[config.mk]
export PLATFORM = asap7
export DESIGN_NAME = quad_2_input_and_gate
export DESIGN_NICKNAME = d
export VERILOG_FILES = /design/src/rtl/and_gate_lib_pkg.sv /design/src/rtl/and2_delay_cell.sv /design/src/rtl/quad_2_input_and_gate.sv
export SDC_FILE = /design/constraint.sdc
export NUM_CORES = 1
export LEC_CHECK = 0
export BUFFER_PORTS_ARGS = -buffer_cell BUFx2_ASAP7_75t_R
export CORE_AREA = 1 1 5.1 5.3
export CORNER = TC
export DETAILED_ROUTE_END_ITERATION = 10
export DIE_AREA = 0 0 6.1 6.3
export PLACE_DENSITY = 0.41
export SYNTH_ARGS = -nofsm -noshare
export SYNTH_HDL_FRONTEND = slang
export SYNTH_SLANG_ARGS = --single-unit
[constraint.sdc]
# times in ps, capacitances in fF
create_clock -name clk -period 90 [get_ports clk]
set_input_delay 13.5 -clock clk [delete_from_list [all_inputs] [get_ports clk]]
set_output_delay 13.5 -clock clk [all_outputs]
set_load 1 [all_outputs]
[src/rtl/and_gate_lib_pkg.sv]
// Shared constants for the glue-logic AND gate library cells.
package and_gate_lib_pkg;

    localparam int DELAY_MAX     = 16;
    localparam int DELAY_DEFAULT = 1;

endpackage

[src/rtl/and2_delay_cell.sv]
// Single 2-input AND gate with Delay cycles of output latency.
// Delay = 0 gives a combinational path that is forced low during reset.
module and2_delay_cell
    import and_gate_lib_pkg::*;
#(
    parameter int Delay = DELAY_DEFAULT
) (
    input  logic clk,
    input  logic rst,
    input  logic a,
    input  logic b,
    output logic y
);

    generate
        if (Delay == 0) begin : g_comb
            assign y = rst ? 1'b0 : (a & b);
        end else begin : g_pipe
            // stages[0] captures the fresh product; y taps the oldest stage.
            logic [Delay-1:0] stages;

            always_ff @(posedge clk or posedge rst) begin
                if (rst) begin
                    stages <= '0;
                end else begin
                    stages[0] <= a & b;
                    for (int i = 1; i < Delay; i++) begin
                        stages[i] <= stages[i-1];
                    end
                end
            end

            assign y = stages[Delay-1];
        end
    endgenerate

endmodule

[src/rtl/quad_2_input_and_gate.sv]
// Four independent 2-input AND gates (74LS08 equivalent) sharing one
// latency setting, clock and asynchronous reset.
module quad_2_input_and_gate
    import and_gate_lib_pkg::*;
#(
    parameter int Delay = DELAY_DEFAULT
) (
    input  logic clk,
    input  logic rst,
    input  logic A1,
    input  logic B1,
    input  logic A2,
    input  logic B2,
    input  logic A3,
    input  logic B3,
    input  logic A4,
    input  logic B4,
    output logic Y1,
    output logic Y2,
    output logic Y3,
    output logic Y4
);

    generate
        if (Delay < 0 || Delay > DELAY_MAX) begin : g_bad_delay
            $error("quad_2_input_and_gate: Delay %0d outside 0..%0d", Delay, DELAY_MAX);
        end
    endgenerate

    and2_delay_cell #(.Delay(Delay)) u_gate1 (.clk(clk), .rst(rst), .a(A1), .b(B1), .y(Y1));
    and2_delay_cell #(.Delay(Delay)) u_gate2 (.clk(clk), .rst(rst), .a(A2), .b(B2), .y(Y2));
    and2_delay_cell #(.Delay(Delay)) u_gate3 (.clk(clk), .rst(rst), .a(A3), .b(B3), .y(Y3));
    and2_delay_cell #(.Delay(Delay)) u_gate4 (.clk(clk), .rst(rst), .a(A4), .b(B4), .y(Y4));

endmodule

== Yosys cells after proc, flatten, opt, wreduce, memory -nomap -nowiden ==
Index checks and enable logic that the tools add are counted.
W data, S select, Z words.

* Word-level logic and storage cells: 8
* Input bits: 10
* Output and inout bits: 4
* Flip-flop bits (word level): 4

* Bitwise logic cells: 4

{| class="wikitable"
|+ Operators by type and width
! cell !! count
|-
| $and A1 B1 Y1 || 4
|}

== Depth between registers and ports, before layout ==
* Word-level depth: 1
* Mapped depth: 1
* Mapped depth without buffers: 1

== By module ==
Synthesis repeated with hierarchy kept, for this count alone.

* Cells, all modules: 20
* Area, all modules: 2.624 µm²

{| class="wikitable"
|+ By module, submodules not included
! module !! cells each !! area each (µm²) !! seq. area each (µm²) !! times used
|-
| and2_delay_cell || 5 || 0.656 || 0.379 || 4
|}

== Worst setup path before layout ==
No wires, ideal clock.

* Path type: reg2out
* Start: register u_gate1.g_pipe.stages, in the netlist u_gate1.y
* End: output port Y1
* Slack: 13.6 ps
* Cell stages (with the launch flop): 2
* Required time: 76.5 ps
* Data arrival time: 62.9 ps
* Buffers on the path: 0
* Cell sequence: DFFASRHQNx1 INVx1

{| class="wikitable"
|+ RTL lines
! item !! RTL line !! source
|-
| from (decl) || and2_delay_cell.sv:20 || <nowiki>logic [Delay-1:0] stages;</nowiki>
|-
| from (signal, indexed assignment) || and2_delay_cell.sv:28 || <nowiki>stages[i] <= stages[i-1];</nowiki>
|-
| to (decl) || quad_2_input_and_gate.sv:18 || <nowiki>output logic Y1,</nowiki>
|}

No word-level cell between the ends.

== Final worst setup path ==
* Start: register u_gate1.g_pipe.stages, in the netlist u_gate1.y
* End: output port Y1

No word-level cell between the ends.

==> results.md <==
Pwr:
- The worst ir drop on vdd is 3.11 mV.
- In this run the static leakage power is 3.46 nW.
- The cell area power density is 22800 nW/um^2.

Cells and area:
- In the layout the commonest cells are BUFx2_ASAP7_75t_R, INVx1_ASAP7_75t_R.
- The final cell utilization of the core is 32.0%.
- In the final layout, the share of cells above drive strength 1 is 69.0%.
- The number of nets in the final layout is 54.
- Relative to the synthesized area, the layout overhead comes to 122%.
- The number of diodes is 0.
- The library cell used most frequently in the layout, excluding fill and tap cells, is BUFx2_ASAP7_75t_R.

Detailed routing:
- Wires add up to 51 um.
- After the first detailed-routing iteration, the DRC count stood at 0.
- For this run, the detailed router's first-pass iteration total came to 1.
- The via count normalized by instance count is 2.75.
- The count of nets left with antenna violations once routing finished came out at 0.
- After detailed routing, the number of remaining DRC violations is 0.
- The mean routed wirelength per cell is 0.708 um.
- Across all layers, the routed design uses 198 vias.

Timing:
- The number of failing hold endpoints at the final stage is 0.
- The max-slew violation count is 0.
- Setup violations remaining at the end of the flow were counted as 4.
- The time the final worst path needs with I/O delays and setup is 129 ps.
- In the final timing run, aggregate negative setup slack is -156 ps.
- For the pin with the worst max-slew slack, the measured transition is 32.2 ps.
- Setup repair after global routing could not meet its margin everywhere.
- Once routing completed, OpenROAD measured the worst setup slack at -39.3 ps.
- The portion of the clock cycle consumed by the worst path in the final layout is 144%.
- The relative max-transition margin is 89.9%.
- Based on the critical path, the design can be clocked at up to 7740 MHz.

Floorplan:
- 14 I/O pins were placed.
- The area enclosed by the die boundary is 38.4 um^2.
- The placeable core area is 16.4 um^2.
- The placement row count is 15.
- Once the floorplan was initialized, standard cells occupied 14.4% of the core.
- The floorplan die height is 6.30 um.
- Measured along the x axis, the die boundary spans 6.10 um.

Setup path:
- The critical path is of the flop to primary output type.
- The required time reported for the critical path endpoint is 77 ps.
- The critical path data arrival time is 116 ps.
- The endpoint class of the critical path is a primary output.
- The maximum fanout count along the critical path is 1.
- STA classifies the critical path startpoint as a flop.

Clock tree:
- The number of buffers on the longest clock path is 2.
- Counting every sink on the clock net gives 4.
- The TritonCTS clock tree is done.
- The number of clock buffers added by TritonCTS is 3.
- The count of H-tree levels built during CTS is 1.
- Clock-pin slew was measured on the worst setup and hold paths at 9 ps.
- The tree is rooted in a BUFx2_ASAP7_75t_R.

Place:
- The post-placement setup slack is -4.57 ps.
- Routability-driven placement finished with a final weighted congestion of 0.461.
- Detailed placement ended at an HPWL of 40.3 um.
- The count of buffers from port buffering is 13.

Yosys:
- Summing the sequential cell areas from Yosys gives 64.2% of the chip area.
- The count of mapped cells out of synthesis is 14.
- For this run, the number of Yosys warnings is 1.
- Synthesis inferred 4 register bits.
- The average footprint of a synthesized cell is 0.169 um^2.
- The number of distinct library cells after synthesis is 4.
- In this run the cell area of the synthesized design comes to 2.36 um^2.

Global routing:
- The via count of the first global-routing pass was 222.
- The global-route congestion overflow total is 0.
- The largest net degree at the start of global routing is 5.
- The global-route wire length before repair is 77 um.
- The all-layer global routing usage is 1.91%.

Worst hold path:
- The worst min-delay path class is input port to async pin.

Outcome:
- The checks that failed: negative setup slack.
- The flow ran to the end, but the final reports show violations.

Flow run:
- The tool flagged a number of max-cap violations equal to 0.
==> timing repair <==
action	in CTS	in global routing
gates resized for setup	4	0
endpoints found under the hold margin	8	4
setup buffers	0	0
endpoints found under the setup margin	4	4
hold buffers	5	4
==> flip-flops by register name, indices dropped and copies added (netlist names) <==
| name | flops |
|---|---|
| u_gate1.y | 1 |
| u_gate2.y | 1 |
| u_gate3.y | 1 |
| u_gate4.y | 1 |
==> Yosys cell counts <==
cell type / number / area share [%]
TIEHIx1_ASAP7_75t_R: 1 / 1.9
AND2x4_ASAP7_75t_R: 4 / 25
INVx1_ASAP7_75t_R: 5 / 9.3
DFFASRHQNx1_ASAP7_75t_R: 4 / 64
==> layout make-up <==
| class | instances | area, um^2 |
|---|---|---|
| tie cells | 4 | 0.175 |
| well taps | 30 | 0.875 |
| flip-flops and latches | 4 | 1.52 |
| multi-input cells | 4 | 0.583 |
| repair buffers | 22 | 1.66 |
| fillers | 84 | 11.2 |
| inverters | 5 | 0.219 |
| clock buffers | 3 | 0.219 |
==> metrics by stage <==
step                      instance area, um^2  cells  hold slack, ps  total power, W
after floorplan                          2.49     17           0.955       0.0000495
after global placement                   4.32     60            19.3       0.0000603
after detailed placement                 4.32     60            19.5       0.0000606
after CTS                                4.96     68           0.138        0.000118
after global routing                     5.25     72          0.0174        0.000126
final                                    5.25     72           0.508        0.000120
==> cell families after synthesis <==
kind of cell / count (synthesis) / share of synthesized area, %
buffers and inverters: 5 / 9.26
DFF: 4 / 64.2
other: 1 / 1.85
and+or+nand+nor: 4 / 24.7
==> layer usage <==
| metal | global-route usage (%) | wire (um) |
|---|---|---|
| M2 | 2.67 | 15 |
| M3 | 1.95 | 21 |
| M4 | 2.18 | 10 |
| M5 | 3.26 | 4 |
| M6 | 0 | 0 |
| M7 | 0 | 0 |
==> where the power goes <==
group	total [W]	switching, W	internal (W)
registers	0.0000404	0.000000706	0.0000397
clock network	0.0000522	0.0000188	0.0000334
logic	0.0000271	0.00000896	0.0000181
==> path summary, 6_finish.rpt <==
kind | from | to | slack [ps] | depth (start not counted)
max in group asynchronous | rst | u_gate3.y | 77 | 3
setup / recovery | u_gate1.y | Y1 | -39 | 2
hold / removal | rst | u_gate4.y | 0.5 | 3
min in group clk | B2 | u_gate2.y | 16 | 3
==> critical path, cell delays in order (launching register included) <==
cell	delay [ps]
DFFASRHQNx1_ASAP7_75t_R	53
INVx1_ASAP7_75t_R	12
BUFx3_ASAP7_75t_R	17
Note: power is estimated with default switching activity, not from simulation.
